**src/rtl/spi_flash_pkg.sv**
```systemverilog
// Shared types and constants for the SPI flash arbiter: FSM states, bus widths, requester IDs.
package spi_flash_pkg;

    localparam int unsigned ADDR_W = 24;
    localparam int unsigned DATA_W = 32;

    typedef enum logic [1:0] {
        ST_WAIT_INIT = 2'd0,
        ST_IDLE      = 2'd1,
        ST_ISSUE     = 2'd2,
        ST_RESP      = 2'd3
    } state_e;

    typedef enum logic {
        REQ_I = 1'b0,
        REQ_D = 1'b1
    } req_id_e;

endpackage

```
**src/rtl/spi_flash_arbiter_if.sv**
```systemverilog
// Requester and flash-reader signal bundle; slave = arbiter side, master = requesters/reader side.
interface spi_flash_arbiter_if;
    import spi_flash_pkg::*;

    logic              i_req;
    logic [ADDR_W-1:0] i_addr;
    logic              i_ack;
    logic [DATA_W-1:0] i_data;
    logic              d_req;
    logic [ADDR_W-1:0] d_addr;
    logic              d_ack;
    logic [DATA_W-1:0] d_data;
    logic              flash_start;
    logic [ADDR_W-1:0] flash_addr;
    logic [DATA_W-1:0] flash_data;
    logic              flash_init_done;
    logic              flash_recv_done;

    modport slave (
        input  i_req, i_addr, d_req, d_addr, flash_data, flash_init_done, flash_recv_done,
        output i_ack, i_data, d_ack, d_data, flash_start, flash_addr
    );

    modport master (
        output i_req, i_addr, d_req, d_addr, flash_data, flash_init_done, flash_recv_done,
        input  i_ack, i_data, d_ack, d_data, flash_start, flash_addr
    );

endinterface

```
**src/rtl/spi_flash_rr_arb.sv**
```systemverilog
// Two-way round-robin grant between instruction and data requesters with a last-grant register.
module spi_flash_rr_arb
    import spi_flash_pkg::*;
(
    input  logic    clk,
    input  logic    reset_n,
    input  logic    i_req,
    input  logic    d_req,
    input  logic    upd,
    input  req_id_e upd_id,
    output logic    grant_valid_c,
    output req_id_e grant_id_c
);

    req_id_e last_q;

    // Starts as d so that i wins the first tie.
    always_ff @(posedge clk or negedge reset_n) begin
        if (!reset_n) begin
            last_q <= REQ_D;
        end else if (upd) begin
            last_q <= upd_id;
        end
    end

    always_comb begin
        grant_valid_c = i_req | d_req;
        grant_id_c    = REQ_I;
        if (i_req && d_req) begin
            grant_id_c = (last_q == REQ_I) ? REQ_D : REQ_I;
        end else if (d_req) begin
            grant_id_c = REQ_D;
        end
    end

endmodule

```
**src/rtl/spi_flash_arbiter.sv**
```systemverilog
// Arbitrates i/d word reads onto a single SPI flash reader.
// Optional one-entry last-word cache enabled by SPI_FLASH_ARB_CACHE_EN.
module spi_flash_arbiter
    import spi_flash_pkg::*;
(
    input  logic               clk,
    input  logic               reset_n,
    spi_flash_arbiter_if.slave bus,
    output logic               busy
);

    state_e            state_q, next_state;
    req_id_e           gnt_q, grant_id_c, resp_id_c;
    logic              grant_valid_c, upd_c;
    logic              recv_prev_q, recv_rise_c;
    logic              take_c, hit_c, resp_load_c;
    logic [ADDR_W-1:0] addr_q, sel_addr_c;
    logic [DATA_W-1:0] i_data_q, d_data_q, resp_word_c;
    logic              flash_start_q, i_ack_q, d_ack_q, busy_q;

    assign upd_c = (state_q == ST_RESP);

    spi_flash_rr_arb u_arb (
        .clk           (clk),
        .reset_n       (reset_n),
        .i_req         (bus.i_req),
        .d_req         (bus.d_req),
        .upd           (upd_c),
        .upd_id        (gnt_q),
        .grant_valid_c (grant_valid_c),
        .grant_id_c    (grant_id_c)
    );

    // Only the first high cycle of the two-cycle recv_done pulse counts.
    assign recv_rise_c = bus.flash_recv_done & ~recv_prev_q;
    assign sel_addr_c  = (grant_id_c == REQ_I) ? bus.i_addr : bus.d_addr;
    assign resp_id_c   = (state_q == ST_IDLE) ? grant_id_c : gnt_q;

`ifdef SPI_FLASH_ARB_CACHE_EN
    logic              cache_valid_q;
    logic [ADDR_W-1:0] cache_tag_q;
    logic [DATA_W-1:0] cache_data_q;

    assign hit_c       = cache_valid_q && (cache_tag_q == sel_addr_c);
    assign resp_word_c = (state_q == ST_IDLE) ? cache_data_q : bus.flash_data;

    // Refilled on every miss completion.
    always_ff @(posedge clk or negedge reset_n) begin
        if (!reset_n) begin
            cache_valid_q <= 1'b0;
            cache_tag_q   <= '0;
            cache_data_q  <= '0;
        end else if (resp_load_c && (state_q == ST_ISSUE)) begin
            cache_valid_q <= 1'b1;
            cache_tag_q   <= addr_q;
            cache_data_q  <= bus.flash_data;
        end
    end
`else
    assign hit_c       = 1'b0;
    assign resp_word_c = bus.flash_data;
`endif

    always_ff @(posedge clk or negedge reset_n) begin
        if (!reset_n) begin
            state_q <= ST_WAIT_INIT;
        end else begin
            state_q <= next_state;
        end
    end

    always_comb begin
        next_state  = state_q;
        take_c      = 1'b0;
        resp_load_c = 1'b0;
        case (state_q)
            ST_WAIT_INIT: begin
                if (bus.flash_init_done) begin
                    next_state = ST_IDLE;
                end
            end
            ST_IDLE: begin
                if (grant_valid_c) begin
                    take_c = 1'b1;
                    if (hit_c) begin
                        next_state  = ST_RESP;
                        resp_load_c = 1'b1;
                    end else begin
                        next_state = ST_ISSUE;
                    end
                end
            end
            ST_ISSUE: begin
                if (recv_rise_c) begin
                    next_state  = ST_RESP;
                    resp_load_c = 1'b1;
                end
            end
            ST_RESP: next_state = ST_IDLE;
            default: next_state = ST_WAIT_INIT;
        endcase
    end

    // Outputs are registered against next_state so they line up with the state they describe.
    always_ff @(posedge clk or negedge reset_n) begin
        if (!reset_n) begin
            recv_prev_q   <= 1'b0;
            gnt_q         <= REQ_I;
            addr_q        <= '0;
            flash_start_q <= 1'b0;
            i_ack_q       <= 1'b0;
            d_ack_q       <= 1'b0;
            i_data_q      <= '0;
            d_data_q      <= '0;
            busy_q        <= 1'b0;
        end else begin
            recv_prev_q   <= bus.flash_recv_done;
            flash_start_q <= (next_state == ST_ISSUE);
            busy_q        <= (next_state != ST_IDLE);
            i_ack_q       <= resp_load_c && (resp_id_c == REQ_I);
            d_ack_q       <= resp_load_c && (resp_id_c == REQ_D);
            if (take_c) begin
                gnt_q  <= grant_id_c;
                addr_q <= sel_addr_c;
            end
            if (resp_load_c && (resp_id_c == REQ_I)) begin
                i_data_q <= resp_word_c;
            end
            if (resp_load_c && (resp_id_c == REQ_D)) begin
                d_data_q <= resp_word_c;
            end
        end
    end

    assign bus.flash_start = flash_start_q;
    assign bus.flash_addr  = addr_q;
    assign bus.i_ack       = i_ack_q;
    assign bus.i_data      = i_data_q;
    assign bus.d_ack       = d_ack_q;
    assign bus.d_data      = d_data_q;
    assign busy            = busy_q;

endmodule

```
**src/flat_wrapper.sv**
```systemverilog
// flat-port wrapper written by rule: the top's interface ports become plain ports
module spi_flash_arbiter_flat import spi_flash_pkg::*;
  (clk, reset_n, busy, bus_i_req, bus_i_addr, bus_d_req, bus_d_addr, bus_flash_data, bus_flash_init_done, bus_flash_recv_done, bus_i_ack, bus_i_data, bus_d_ack, bus_d_data, bus_flash_start, bus_flash_addr);
  spi_flash_arbiter_if bus_i ();
  input  logic clk;
  input  logic reset_n;
  output logic busy;
  input wire logic [$bits(bus_i.i_req)-1:0] bus_i_req;
  input wire logic [$bits(bus_i.i_addr)-1:0] bus_i_addr;
  input wire logic [$bits(bus_i.d_req)-1:0] bus_d_req;
  input wire logic [$bits(bus_i.d_addr)-1:0] bus_d_addr;
  input wire logic [$bits(bus_i.flash_data)-1:0] bus_flash_data;
  input wire logic [$bits(bus_i.flash_init_done)-1:0] bus_flash_init_done;
  input wire logic [$bits(bus_i.flash_recv_done)-1:0] bus_flash_recv_done;
  output wire logic [$bits(bus_i.i_ack)-1:0] bus_i_ack;
  output wire logic [$bits(bus_i.i_data)-1:0] bus_i_data;
  output wire logic [$bits(bus_i.d_ack)-1:0] bus_d_ack;
  output wire logic [$bits(bus_i.d_data)-1:0] bus_d_data;
  output wire logic [$bits(bus_i.flash_start)-1:0] bus_flash_start;
  output wire logic [$bits(bus_i.flash_addr)-1:0] bus_flash_addr;
  assign bus_i.i_req = bus_i_req;
  assign bus_i.i_addr = bus_i_addr;
  assign bus_i.d_req = bus_d_req;
  assign bus_i.d_addr = bus_d_addr;
  assign bus_i.flash_data = bus_flash_data;
  assign bus_i.flash_init_done = bus_flash_init_done;
  assign bus_i.flash_recv_done = bus_flash_recv_done;
  assign bus_i_ack = bus_i.i_ack;
  assign bus_i_data = bus_i.i_data;
  assign bus_d_ack = bus_i.d_ack;
  assign bus_d_data = bus_i.d_data;
  assign bus_flash_start = bus_i.flash_start;
  assign bus_flash_addr = bus_i.flash_addr;
  spi_flash_arbiter u_core (.clk(clk), .reset_n(reset_n), .bus(bus_i), .busy(busy));
endmodule
```
**config.mk**
```make
export PLATFORM = asap7
export DESIGN_NAME = spi_flash_arbiter_flat
export DESIGN_NICKNAME = d
export VERILOG_FILES = /design/src/rtl/spi_flash_pkg.sv /design/src/rtl/spi_flash_arbiter_if.sv /design/src/rtl/spi_flash_rr_arb.sv /design/src/rtl/spi_flash_arbiter.sv /design/src/flat_wrapper.sv
export SDC_FILE = /design/constraint.sdc
export NUM_CORES = 1
export LEC_CHECK = 0
export BUFFER_PORTS_ARGS = -buffer_cell BUFx4_ASAP7_75t_R
export CAP_MARGIN = 15
export CORE_MARGIN = 2.5
export CORE_UTILIZATION = 44
export CORNER = TC
export CTS_BUF_LIST = BUFx8_ASAP7_75t_R
export DETAILED_ROUTE_END_ITERATION = 8
export HOLD_SLACK_MARGIN = 10.0
export PLACE_DENSITY = 0.69
export SETUP_SLACK_MARGIN = 50.0
export SYNTH_ARGS = -nofsm -noshare
export SYNTH_HDL_FRONTEND = slang
export SYNTH_SLANG_ARGS = --single-unit
```
**constraint.sdc**
```tcl
# times in ps, capacitances in fF
create_clock -name clk -period 320 [get_ports clk]
set_input_delay 0 -clock clk [delete_from_list [all_inputs] [get_ports clk]]
set_output_delay 0 -clock clk [all_outputs]
set_load 5 [all_outputs]
```
# Yosys cells after proc, flatten, opt, wreduce, memory -nomap -nowiden
# Index checks and enable logic that the tools add are counted.
# totals
ff_bits,97
latchBits,0
ramBits,0
mem_bits_ro,0
inputBits,86
output_inout_bits,92
wordCells,37
mem_count,0
# classes
add_sub_neg,0
multipliers,0
div,0
n_lt_le_gt_ge,0
n_eq_ne,5
n_shift,0
n_mux,13
bitwise,4
n_reduce_logical,4
# op_table
cell,n
two-way mux 24 bit,1
two-way mux 1 bit,8
case mux 2 bit (4 select lines),1
== test 2 bit (second input constant),3
two-way mux 2 bit,3
logical AND 1 bit,3
== test 2 x 1 -> 1 bit (second input constant),1
zero test 2 bit,1
!= test 2 x 1 -> 1 bit (second input constant),1
NOT 1 bit,2
bitwise AND 1 bit,1
OR 1 bit,1

# Logic depth before layout (Yosys ltp)
# Gate-level depths: netlist of run 1.
# depth
depth_word,5
ltp_mapped,7

# Hierarchy
# From an unflattened synthesis of run 1, not the netlist that was laid out.
# hier_totals
hier_cells,487
hier_area_um2,72.842
# by_module_without_submodules
module,n_inst,cells_each,area_per_inst_um2
spi_flash_arbiter,1,480,71.996
spi_flash_rr_arb,1,7,0.846

# Least setup slack after synthesis of run 1
# OpenSTA, ideal clock, no wires.
# synth_path
kind,register to register
from,register u_core.state_q[0]
to,register u_core.i_data_q[10] (netlist: u_core.bus.i_data[10])
arrival_time_ps,221.7
t_required_ps,301.2
slack_ps,79.5
stages_incl_launch_ff,6
path_buffers,1
synth_period_minus_slack_ps,240.5
path_cell_list,DFFASRHQNx1 -> INVx3 -> OR5x2 -> INVx3 -> BUFx3 -> AO21x2
# synth_via
elab_chain_len,4
word_cells_on_any_way,6
# synth_lines
item,line,source
"start, declared",spi_flash_arbiter.sv:12,"state_e state_q, next_state;"
"start signal, assigned",spi_flash_arbiter.sv:68,state_q <= next_state;
== test 2 x 1 -> 1 bit,"spi_flash_arbiter.sv:37, spi_flash_arbiter.sv:76",
two-way mux 1 bit,spi_flash_arbiter.sv:37,assign resp_id_c = (state_q == ST_IDLE) ? grant_id_c : gnt_q;
NOT 1 bit,spi_flash_arbiter.sv:126,if (resp_load_c && (resp_id_c == REQ_I)) begin
logical AND 1 bit (*),spi_flash_arbiter.sv:126,
"end signal, assigned",spi_flash_arbiter.sv:127,i_data_q <= resp_word_c;
"end, declared",spi_flash_arbiter.sv:18,"logic [DATA_W-1:0] i_data_q, d_data_q, resp_word_c;"
# Mark *: on every way between the ends. The rest lies on a longest branch, timed or not.
# A chain may end at the register's enable or synchronous reset.

# Worst setup path in the final report of run 1
# layout_path
from,register u_core.state_q[0]
to,register u_core.i_data_q[0] (netlist: u_core.bus.i_data[0])
# Same word-level chain as after synthesis.

==> impl_metrics.env, run 1 <==
export IMPL_grtUsagem4=0.0481
export IMPL_utilization=0.703
export IMPL_clk_latency_ps=55
export IMPL_drv_slew=0
export IMPL_grt_pass1_vias=5320
export IMPL_p_leak_nw=76.2
export IMPL_syn_to_final_growth_pct=55.0
export IMPL_route_vias_total=5389
export IMPL_gr_usage_m2=0.141
export IMPL_cp_start_kind="flip-flop"
export IMPL_synth_distinct_cells=23
export IMPL_core_area_sq_um=144
export IMPL_path_buf_inv=3
export IMPL_drt_wl_total_um=1910
export IMPL_rsz0062_at_grt="yes"
export IMPL_path_cells="INVx3 -> OR5x2 -> BUFx4f -> AND2x2 -> AO21x1 -> BUFx2"
export IMPL_end_kind="flip-flop"
export IMPL_fin_hold_ws_ps=11.2
export IMPL_yosysWarnings=1
export IMPL_start_util=0.454
export IMPL_finalPower_w=0.00214
export IMPL_cts_tree="built"
export IMPL_grt_pass1_wl_um=2920
export IMPL_sw_frac_of_total=0.373
export IMPL_required_ps=369
export IMPL_htree_levels=3
export IMPL_first_iter_violations=147
export IMPL_cts_inserted_buffers=9
export IMPL_postCtsSetupBuffers=0
export IMPL_status="finished, final reports clean"
export IMPL_grt_max_degree=59
export IMPL_worst_slew_pin_slew_ps=162
export IMPL_synth_seq_cells=97
export IMPL_place_congestion=0.564
export IMPL_numPortBuffers=177
export IMPL_min_path_type="in2async"
export IMPL_r2r_end="u_core.bus.i_data[0]"
export IMPL_fmax_mhz=3740
export IMPL_power_density_nw_per_um2=21100
export IMPL_num_rows=44
export IMPL_clockBufferDepth=2
export IMPL_worst_ep_arrival_time_ps=317
export IMPL_num_antenna_cells=0
export IMPL_finalHoldViolCount=0
export IMPL_cp_startpoint="u_core.state_q[0]"
export IMPL_vias_per_cell=5.73
export IMPL_fin_skew_ps=3.93
export IMPL_post_route_min_period_ps=268
export IMPL_relSlewSlack=0.493
export IMPL_period_share=0.837
export IMPL_syn_area_sq_um=65.2
export IMPL_dp_hpwl_um=1380
export IMPL_regToRegSetupSlack_ps=52
export IMPL_max_cap_violations=0
export IMPL_ir_drop_mv=5.53
export IMPL_clock_sinks=97
export IMPL_seq_area_frac_synth=0.564
export IMPL_rr_worst_depth=6
export IMPL_die_area_sq_um=295
export IMPL_final_area_sq_um=101
export IMPL_p_seq_frac=0.305
export IMPL_grtUsageTotal=0.0779
export IMPL_num_io_pins=178
export IMPL_tns_ps=0
export IMPL_final_seq_area_sq_um=36.8
export IMPL_crit_family="simple AND/OR/NAND/NOR gates"
export IMPL_placed_area_sq_um=88.3
export IMPL_synthCells=437
export IMPL_die_y_um=17.2
export IMPL_grt_busiest_layer="M3"
export IMPL_wl_per_cell_um=2.03
export IMPL_setup_viol=0
export IMPL_die_w_um=17.2
export IMPL_drt_first_pass_iters=3
export IMPL_p_switching_w=0.000797
export IMPL_power_frac_comb=0.583
export IMPL_multi_input_area_sq_um=21.5
export IMPL_r2r_start="u_core.state_q[0]"
export IMPL_p_clk_frac=0.111
export IMPL_crit_slowest_cell="DFFASRHQNx1"
export IMPL_antenna_left=0
export IMPL_worst_path_largest_cell_delay_ps=71
export IMPL_use_m3=0.153
export IMPL_clockRootBuffer="BUFx8"
export IMPL_path_class="reg2reg"
export IMPL_crit_fanout=18
export IMPL_p_int_w=0.00134
export IMPL_drive_gt1_frac=0.617
export IMPL_nets=936
export IMPL_syn_area_per_cell_sq_um=0.149
export IMPL_drc=0
export IMPL_num_fill_cells=758
export IMPL_cts_clk_slew_worst_paths_ps=18
export IMPL_gr_total_overflow=0
-- placed cells by master, fill, tap and decap left out --
cell | synthesis | final
AND2x2 | 87 | 87
AND3x1 | 1 | 1
AO21x1 | 26 | 26
AO21x2 | 60 | 60
AO32x1 | 1 | 1
AOI21x1 | 1 | 1
BUFx2 | 4 | 143
BUFx3 | 8 | 5
BUFx4 | 0 | 177
BUFx4f | 1 | 1
BUFx6f | 9 | 1
BUFx8 | 0 | 12
DFFASRHQNx1 | 97 | 97
INVx1 | 97 | 97
INVx2 | 1 | 3
INVx3 | 3 | 2
INVx4 | 0 | 2
NOR2x1 | 2 | 2
OA21x2 | 4 | 4
OA22x2 | 24 | 24
OAI21x1 | 3 | 3
OR2x2 | 3 | 3
OR3x1 | 1 | 1
OR4x1 | 1 | 1
OR5x2 | 2 | 2
TIEHIx1 | 1 | 97
-- cells by family (layout without fill, tap and decap cells) --
family	after synthesis	count (layout)	synth area share
buffers and inverters	123	443	0.106
other	1	97	0.000671
flip-flops	97	97	0.564
AO/OA/AOI/OAI	119	119	0.198
AND/OR/NAND/NOR	97	97	0.132
-- synthesized netlist by cell type, drive strengths merged --
library cell,count,area share
OR4,1,0.0016
AO32,1,0.0018
AO21,86,0.13
INV,101,0.069
AND2,87,0.12
OAI21,3,0.0054
OA21,4,0.0063
OR3,1,0.0013
OA22,24,0.054
BUF,22,0.037
OR5,2,0.0040
AND3,1,0.0013
NOR2,2,0.0027
TIEHI,1,0.00067
OR2,3,0.0040
AOI21,1,0.0018
DFFASRHQN,97,0.56
-- power by group through the flow --
stage               clock network, W  registers [W]  logic (W)
floorplan                          0       0.000650   0.000846
global placement                   0       0.000658    0.00121
detailed placement                 0       0.000661    0.00122
CTS                         0.000240       0.000652    0.00126
global route                0.000249       0.000660    0.00130
finish                      0.000238       0.000652    0.00125
-- layer usage --
layer | up-vias | routed length [um]
M7 | - | 0
M2 | 2842 | 624
M1 | 2072 | -
M4 | 124 | 250
M6 | 0 | 0
M3 | 349 | 879
M5 | 2 | 151
-- through the flow --
| step | setup slack (ps) | instances |
|---|---|---|
| 2_1_floorplan | 79.5 | 533 |
| 3_3_place_gp | 67.8 | 783 |
| 3_5_place_dp | 64.5 | 783 |
| 4_1_cts | 54.2 | 938 |
| 5_1_grt | 47.2 | 941 |
| 6_report | 52.3 | 941 |
-- sequential cells by signal, summed over array words and instances (netlist names) --
register	flops
u_core.bus.d_ack	1
u_core.bus.d_data	32
u_core.bus.flash_addr	24
u_core.bus.flash_start	1
u_core.bus.i_ack	1
u_core.bus.i_data	32
u_core.busy	1
u_core.gnt_q	1
u_core.recv_prev_q	1
u_core.state_q	2
u_core.u_arb.last_q	1
-- cell type report --
type,instances,area share
tie cells,97,0.0420
well taps,88,0.0254
flip-flops and latches,97,0.364
clock buffers,11,0.0190
clock inverters,3,0.00202
multi-input cells,216,0.212
inverters,101,0.0449
repair buffers,328,0.290
-- tightest hold or removal path: cells and delay by family --
family                 cells  cell delay (ps)
buffers and inverters      5               92
-- worst max path at each step --
stage,endpoint,slack (ps),depth (start not counted)
after floorplan,u_core.bus.i_data[10],80,5
after global placement,u_core.bus.d_data[16],68,3
after detailed placement,u_core.bus.d_data[26],64,3
after CTS,u_core.bus.i_data[0],54,4
after global routing,u_core.bus.i_data[0],47,6
final,u_core.bus.i_data[0],52,6
-- what timing repair did --
item / 4_1_cts / 5_1_grt
hold endpoints to repair: 150 / 3
endpoints found under the setup margin: 0 / 2
hold buffers: 141 / 3
(Power assumes the default switching activity.)
==> inputs of run 2 (changes only) <==
PLACE_DENSITY = 0.72   (was 0.69)
clock period = 225 ps   (was 320 ps; I/O delays follow)
==> impl_metrics.env, run 2 (synthesis results as in run 1) <==
export IMPL_grt_pass1_vias=5704
export IMPL_worst_ep_arrival_time_ps=290
export IMPL_worst_slew_pin_slew_ps=129
export IMPL_r2r_start="u_core.state_q[0]"
export IMPL_fmax_mhz=4150
export IMPL_fin_hold_ws_ps=11.7
export IMPL_rsz0062_at_grt="yes"
export IMPL_htree_levels=3
export IMPL_p_seq_frac=0.288
export IMPL_die_area_sq_um=295
export IMPL_gr_total_overflow=0
export IMPL_crit_fanout=6
export IMPL_sw_frac_of_total=0.372
export IMPL_p_int_w=0.00201
export IMPL_clockRootBuffer="BUFx8"
export IMPL_p_leak_nw=91.8
export IMPL_grt_pass1_wl_um=3060
export IMPL_route_vias_total=5870
export IMPL_period_share=1.07
export IMPL_relSlewSlack=0.598
export IMPL_drive_gt1_frac=0.642
export IMPL_clock_sinks=97
export IMPL_rr_worst_depth=6
export IMPL_cts_inserted_buffers=9
export IMPL_dp_hpwl_um=1420
export IMPL_die_y_um=17.2
export IMPL_cp_start_kind="flip-flop"
export IMPL_status="finished with violations"
export IMPL_p_switching_w=0.00119
export IMPL_power_frac_comb=0.602
export IMPL_p_clk_frac=0.110
export IMPL_clockBufferDepth=2
export IMPL_final_cell_mix="BUFx4, BUFx2, INVx1, DFFASRHQNx1, TIEHIx1"
export IMPL_post_route_min_period_ps=241
export IMPL_regToRegSetupSlack_ps=-16
export IMPL_setup_viol=85
export IMPL_hp_start="bus_d_addr[14]"
export IMPL_power_density_nw_per_um2=29300
export IMPL_numPortBuffers=177
export IMPL_max_cap_violations=0
export IMPL_start_util=0.454
export IMPL_drt_wl_total_um=2070
export IMPL_syn_to_final_growth_pct=67.4
export IMPL_utilization=0.760
export IMPL_placed_area_sq_um=90.6
export IMPL_wl_per_cell_um=2.07
export IMPL_num_fill_cells=661
export IMPL_required_ps=274
export IMPL_clk_latency_ps=55
export IMPL_cts_clk_slew_worst_paths_ps=19
export IMPL_finalPower_w=0.00320
export IMPL_failed_checks="negative setup slack"
export IMPL_final_common_cell="BUFx4"
export IMPL_min_path_type="in2reg"
export IMPL_layout_setup_ws_ps=-16.2
export IMPL_whs_path_depth=4
export IMPL_drc=0
export IMPL_cts_tree="built"
export IMPL_vias_per_cell=5.86
export IMPL_r2r_end="u_core.bus.flash_addr[16]"
export IMPL_antenna_left=0
export IMPL_num_io_pins=178
export IMPL_ir_drop_mv=8.33
export IMPL_place_congestion=0.564
export IMPL_drv_slew=0
export IMPL_grtUsageTotal=0.0823
export IMPL_nets=994
export IMPL_finalHoldViolCount=0
export IMPL_num_antenna_cells=0
export IMPL_fin_skew_ps=3.34
export IMPL_drt_first_pass_iters=3
export IMPL_end_kind="flip-flop"
export IMPL_grt_max_degree=41
export IMPL_first_iter_violations=163
export IMPL_path_class="reg2reg"
export IMPL_num_rows=44
export IMPL_final_area_sq_um=109
export IMPL_core_area_sq_um=144
export IMPL_die_w_um=17.2
export IMPL_hold_end="u_core.bus.flash_addr[14]"
[run 2: cell count changes in the layout (fill, tap and decap cells not counted)]
cell | previous run | this run
AND2x2 | 87 | 70
AND2x4 | 0 | 17
BUFx12f | 0 | 7
BUFx2 | 143 | 174
BUFx3 | 5 | 8
BUFx6f | 1 | 18
BUFx8 | 12 | 11
INVx11 | 0 | 1
INVx2 | 3 | 2
INVx3 | 2 | 3
INVx4 | 2 | 1
INVx5 | 0 | 1
INVx6 | 0 | 1
INVx8 | 0 | 1
[run 2: power groups by stage]
stage	Clock [W]	Sequential [W]	Combinational (W)
2_1_floorplan	0	0.000925	0.00126
3_3_place_gp	0	0.000932	0.00178
3_5_place_dp	0	0.000934	0.00180
4_1_cts	0.000353	0.000921	0.00187
5_1_grt	0.000370	0.000931	0.00199
6_report	0.000351	0.000921	0.00192
[run 2: routing by layer]
metal | track usage | vias to the layer above | wire (um)
M5 | 0.0391 | 2 | 145
M7 | 0 | - | 0
M6 | 0 | 0 | 0
M1 | - | 2190 | -
M3 | 0.168 | 428 | 1000
M4 | 0.0495 | 134 | 274
M2 | 0.147 | 3116 | 650
[run 2: worst max path at each step]
stage | slack (ps) | to | startpoint
after floorplan | -9 | u_core.bus.d_data[23] | u_core.state_q[0]
after global placement | -10 | u_core.bus.i_data[14] | u_core.gnt_q
after detailed placement | -12 | u_core.bus.d_data[19] | u_core.state_q[0]
after CTS | -12 | u_core.bus.flash_addr[2] | u_core.state_q[1]
after global routing | -22 | u_core.bus.flash_addr[1] | u_core.state_q[0]
final | -16 | u_core.bus.flash_addr[16] | u_core.state_q[0]
[run 2: metrics by stage]
stage | setup TNS [ps] | setup WS (ps) | cells
after global placement | -351 | -9.97 | 799
after CTS | -766 | -12.1 | 985
after global routing | -1381 | -21.5 | 1001
after floorplan | -476 | -8.93 | 533
after detailed placement | -501 | -12.4 | 799
final | -922 | -16.2 | 1001
[run 2: repair_timing]
| item | CTS | global route |
|---|---|---|
| endpoints found under the hold margin | 160 | 9 |
| hold buffers | 165 | 9 |
| endpoints found under the setup margin | 95 | 95 |
| pin swaps | 16 | 4 |
| setup buffers | 2 | 3 |
| resized for setup | 21 | 33 |
| gates cloned | 3 | 4 |
[run 2: layout make-up]
| type | count | area, sq um | area share |
|---|---|---|---|
| clock buffers | 11 | 1.92 | 0.0176 |
| clock inverters | 5 | 0.365 | 0.00334 |
| inverters | 101 | 4.74 | 0.0434 |
| multi-input cells | 216 | 22.5 | 0.206 |
| flip-flops and latches | 97 | 36.8 | 0.337 |
| well taps | 88 | 2.57 | 0.0235 |
| tie cells | 97 | 4.24 | 0.0388 |
| repair buffers | 385 | 36.0 | 0.330 |
| repair inverters | 1 | 0.117 | 0.00107 |
[run 2: critical path, cell delays in order, from the launching register on]
cell         delay, ps
DFFASRHQNx1         71
BUFx3               28
OR3x1               36
BUFx6f              28
BUFx6f              22
AO21x1              23
OA22x2              26
==> inputs of run 3 (changes only) <==
PLACE_DENSITY = 0.71   (was 0.72)
SKIP_LAST_GASP = 1   (was default)
SYNTH_HIERARCHICAL = 1   (was default)
SYNTH_MINIMUM_KEEP_SIZE = 0   (was default)
==> impl_metrics.env, run 3 <==
export IMPL_synth_area_leaders="DFFASRHQNx1, OA21x2, AO31x2, INVx1, OR4x1"
export IMPL_nets=1007
export IMPL_syn_area_sq_um=72.8
export IMPL_rsz0062_at_grt="yes"
export IMPL_crit_slowest_cell="DFFASRHQNx1"
export IMPL_first_iter_violations=189
export IMPL_grt_pass1_wl_um=3550
export IMPL_path_cells="OA21x2 -> BUFx6f -> BUFx6f -> AND2x4 -> AO21x1 -> OA21x2"
export IMPL_p_int_w=0.00209
export IMPL_drv_slew=0
export IMPL_worst_ep_arrival_time_ps=268
export IMPL_num_antenna_cells=0
export IMPL_seq_area_frac_synth=0.505
export IMPL_power_density_nw_per_um2=30300
export IMPL_clockRootBuffer="BUFx8"
export IMPL_drive_gt1_frac=0.583
export IMPL_whs_path_depth=4
export IMPL_core_area_sq_um=159
export IMPL_power_frac_comb=0.619
export IMPL_clk_latency_ps=55
export IMPL_hp_start="bus_i_addr[0]"
export IMPL_period_share=0.976
export IMPL_cp_start_kind="flip-flop"
export IMPL_worst_path_largest_cell_delay_ps=65
export IMPL_htree_levels=3
export IMPL_die_w_um=17.9
export IMPL_path_class="reg2reg"
export IMPL_clockBufferDepth=2
export IMPL_max_cap_violations=0
export IMPL_grt_max_degree=63
export IMPL_synth_top_area_share=0.505
export IMPL_post_route_min_period_ps=219
export IMPL_dp_hpwl_um=1550
export IMPL_required_ps=273
export IMPL_finalHoldViolCount=0
export IMPL_status="finished, final reports clean"
export IMPL_drt_first_pass_iters=3
export IMPL_fmax_mhz=4560
export IMPL_clock_sinks=97
export IMPL_fin_hold_ws_ps=12.8
export IMPL_async_flop_share=1.00
export IMPL_crit_fanout=6
export IMPL_r2r_end="u_core/bus.flash_addr[20]"
export IMPL_num_fill_cells=668
export IMPL_setup_viol=0
export IMPL_drt_wl_total_um=2370
export IMPL_synth_distinct_cells=26
export IMPL_die_y_um=17.9
export IMPL_start_util=0.458
export IMPL_antenna_left=0
export IMPL_tns_ps=0
export IMPL_worst_slew_pin_slew_ps=191
export IMPL_p_switching_w=0.00140
export IMPL_synth_main_ff_cell="DFFASRHQNx1"
export IMPL_regToRegSetupSlack_ps=6
export IMPL_syn_area_per_cell_sq_um=0.150
export IMPL_synthCells=487
export IMPL_cts_inserted_buffers=9
export IMPL_yosysWarnings=34
export IMPL_r2r_start="u_core/u_arb/last_q"
export IMPL_grtUsageTotal=0.0882
export IMPL_rr_worst_depth=6
export IMPL_utilization=0.724
export IMPL_syn_to_final_growth_pct=57.9
export IMPL_drc=0
export IMPL_cts_tree="built"
export IMPL_p_leak_nw=90.7
export IMPL_yosysTopAreaCell="DFFASRHQNx1"
export IMPL_ir_drop_mv=8.76
export IMPL_place_congestion=0.572
export IMPL_relSlewSlack=0.404
export IMPL_num_rows=46
export IMPL_p_clk_frac=0.106
export IMPL_synth_seq_cells=97
export IMPL_synth_commonest_cells="DFFASRHQNx1, INVx1, OA21x2, OR4x1"
export IMPL_p_seq_frac=0.275
export IMPL_numPortBuffers=177
export IMPL_fin_skew_ps=3.47
export IMPL_sw_frac_of_total=0.402
export IMPL_cts_clk_slew_worst_paths_ps=18
export IMPL_gr_total_overflow=0
export IMPL_end_kind="flip-flop"
export IMPL_min_path_type="in2reg"
export IMPL_final_cell_mix="BUFx4, BUFx2, DFFASRHQNx1, TIEHIx1, INVx1"
export IMPL_hold_end="u_core/bus.flash_addr[0]"
export IMPL_die_area_sq_um=319
export IMPL_num_io_pins=178
export IMPL_route_vias_total=6508
export IMPL_grt_pass1_vias=6278
export IMPL_final_common_cell="BUFx4"
export IMPL_vias_per_cell=6.40
export IMPL_wl_per_cell_um=2.33
-- run 3: changes by cell type in the layout (fill, tap and decap cells not counted), moves of 23 or more --
cell    before  now
AND2x2      70   13
AND4x1       0   31
AO21x2      60   31
AO31x2       0   25
BUFx2      174  144
OA21x2       4   59
OA22x2      24    1
OR4x1        1   34
-- run 3: what timing repair did --
| action | 4_1_cts | 5_1_grt |
|---|---|---|
| gates cloned | 8 | 1 |
| endpoints found under the hold margin | 131 | 0 |
| hold buffers | 144 | 0 |
| setup buffers | 17 | 1 |
| gates resized for setup | 46 | 11 |
| setup endpoints to repair | 96 | 96 |
| pin swaps | 16 | 14 |
-- run 3: final cells by class --
| cell class | count | area, sq um | share of cell area |
|---|---|---|---|
| repair buffers | 365 | 35.0 | 0.304 |
| clock buffers | 13 | 2.27 | 0.0198 |
| multi-input cells | 248 | 29.2 | 0.254 |
| well taps | 92 | 2.68 | 0.0233 |
| clock inverters | 2 | 0.131 | 0.00114 |
| inverters | 100 | 4.53 | 0.0394 |
| repair inverters | 3 | 0.248 | 0.00215 |
| flip-flops and latches | 97 | 36.8 | 0.320 |
| tie cells | 97 | 4.24 | 0.0369 |
-- run 3: cells by family (layout without fill, tap and decap cells) --
| family | Yosys count | after routing | share of synthesized area |
|---|---|---|---|
| AOI/OAI and AO/OA | 142 | 142 | 0.240 |
| and+or+nand+nor | 105 | 106 | 0.145 |
| other | 2 | 97 | 0.00120 |
| DFF | 97 | 97 | 0.505 |
| buffers and inverters | 141 | 483 | 0.109 |
-- run 3: metrics by stage --
step	power (W)	instances	worst slack, ps	cell area, sq um
2_1_floorplan	0.00233	582	21.7	77.7
3_3_place_gp	0.00291	831	2.58	96.9
3_5_place_dp	0.00293	831	-1.78	96.9
4_1_cts	0.00347	1015	12.1	114
5_1_grt	0.00359	1017	2.41	115
6_report	0.00349	1017	5.51	115
-- run 3: worst max-delay path: cells and delay by family, from the launching register on --
| kind | cells | cell delay [ps] |
|---|---|---|
| compound gates | 3 | 79 |
| simple gates | 1 | 19 |
| buf+inv | 2 | 46 |
| flops | 1 | 65 |
-- run 3: worst max path at each step --
stage | start | endpoint | cells after the start | slack, ps
final | u_core/u_arb/last_q | u_core/bus.flash_addr[20] | 6 | 6
after global routing | u_core/u_arb/last_q | u_core/bus.flash_addr[15] | 6 | 2
after floorplan | u_core/state_q[0] | u_core/bus.d_data[0] | 5 | 22
after global placement | u_core/u_arb/last_q | u_core/bus.flash_addr[22] | 4 | 3
after detailed placement | u_core/u_arb/last_q | u_core/bus.flash_addr[22] | 4 | -2
after CTS | u_core/state_q[0] | u_core/bus.i_data[2] | 5 | 12
-- run 3: power groups by stage --
| stage | registers [W] | clock network [W] | logic, W |
|---|---|---|---|
| after global routing | 0.000970 | 0.000386 | 0.00223 |
| after floorplan | 0.000960 | 0 | 0.00137 |
| after detailed placement | 0.000976 | 0 | 0.00195 |
| final | 0.000960 | 0.000370 | 0.00216 |
| after global placement | 0.000973 | 0 | 0.00194 |
| after CTS | 0.000961 | 0.000370 | 0.00214 |
-- run 3: layer usage --
layer / GRT usage / part of all wire / wire, um / vias to the layer above
M4: 0.0523 / 0.14 / 333 / 99
M2: 0.174 / 0.33 / 790 / 3480
M7: 0 / 0 / 0 / -
M3: 0.177 / 0.48 / 1130 / 532
M5: 0.0290 / 0.049 / 116 / 0
M6: 0 / 0 / 0 / 0
M1: - / - / - / 2397
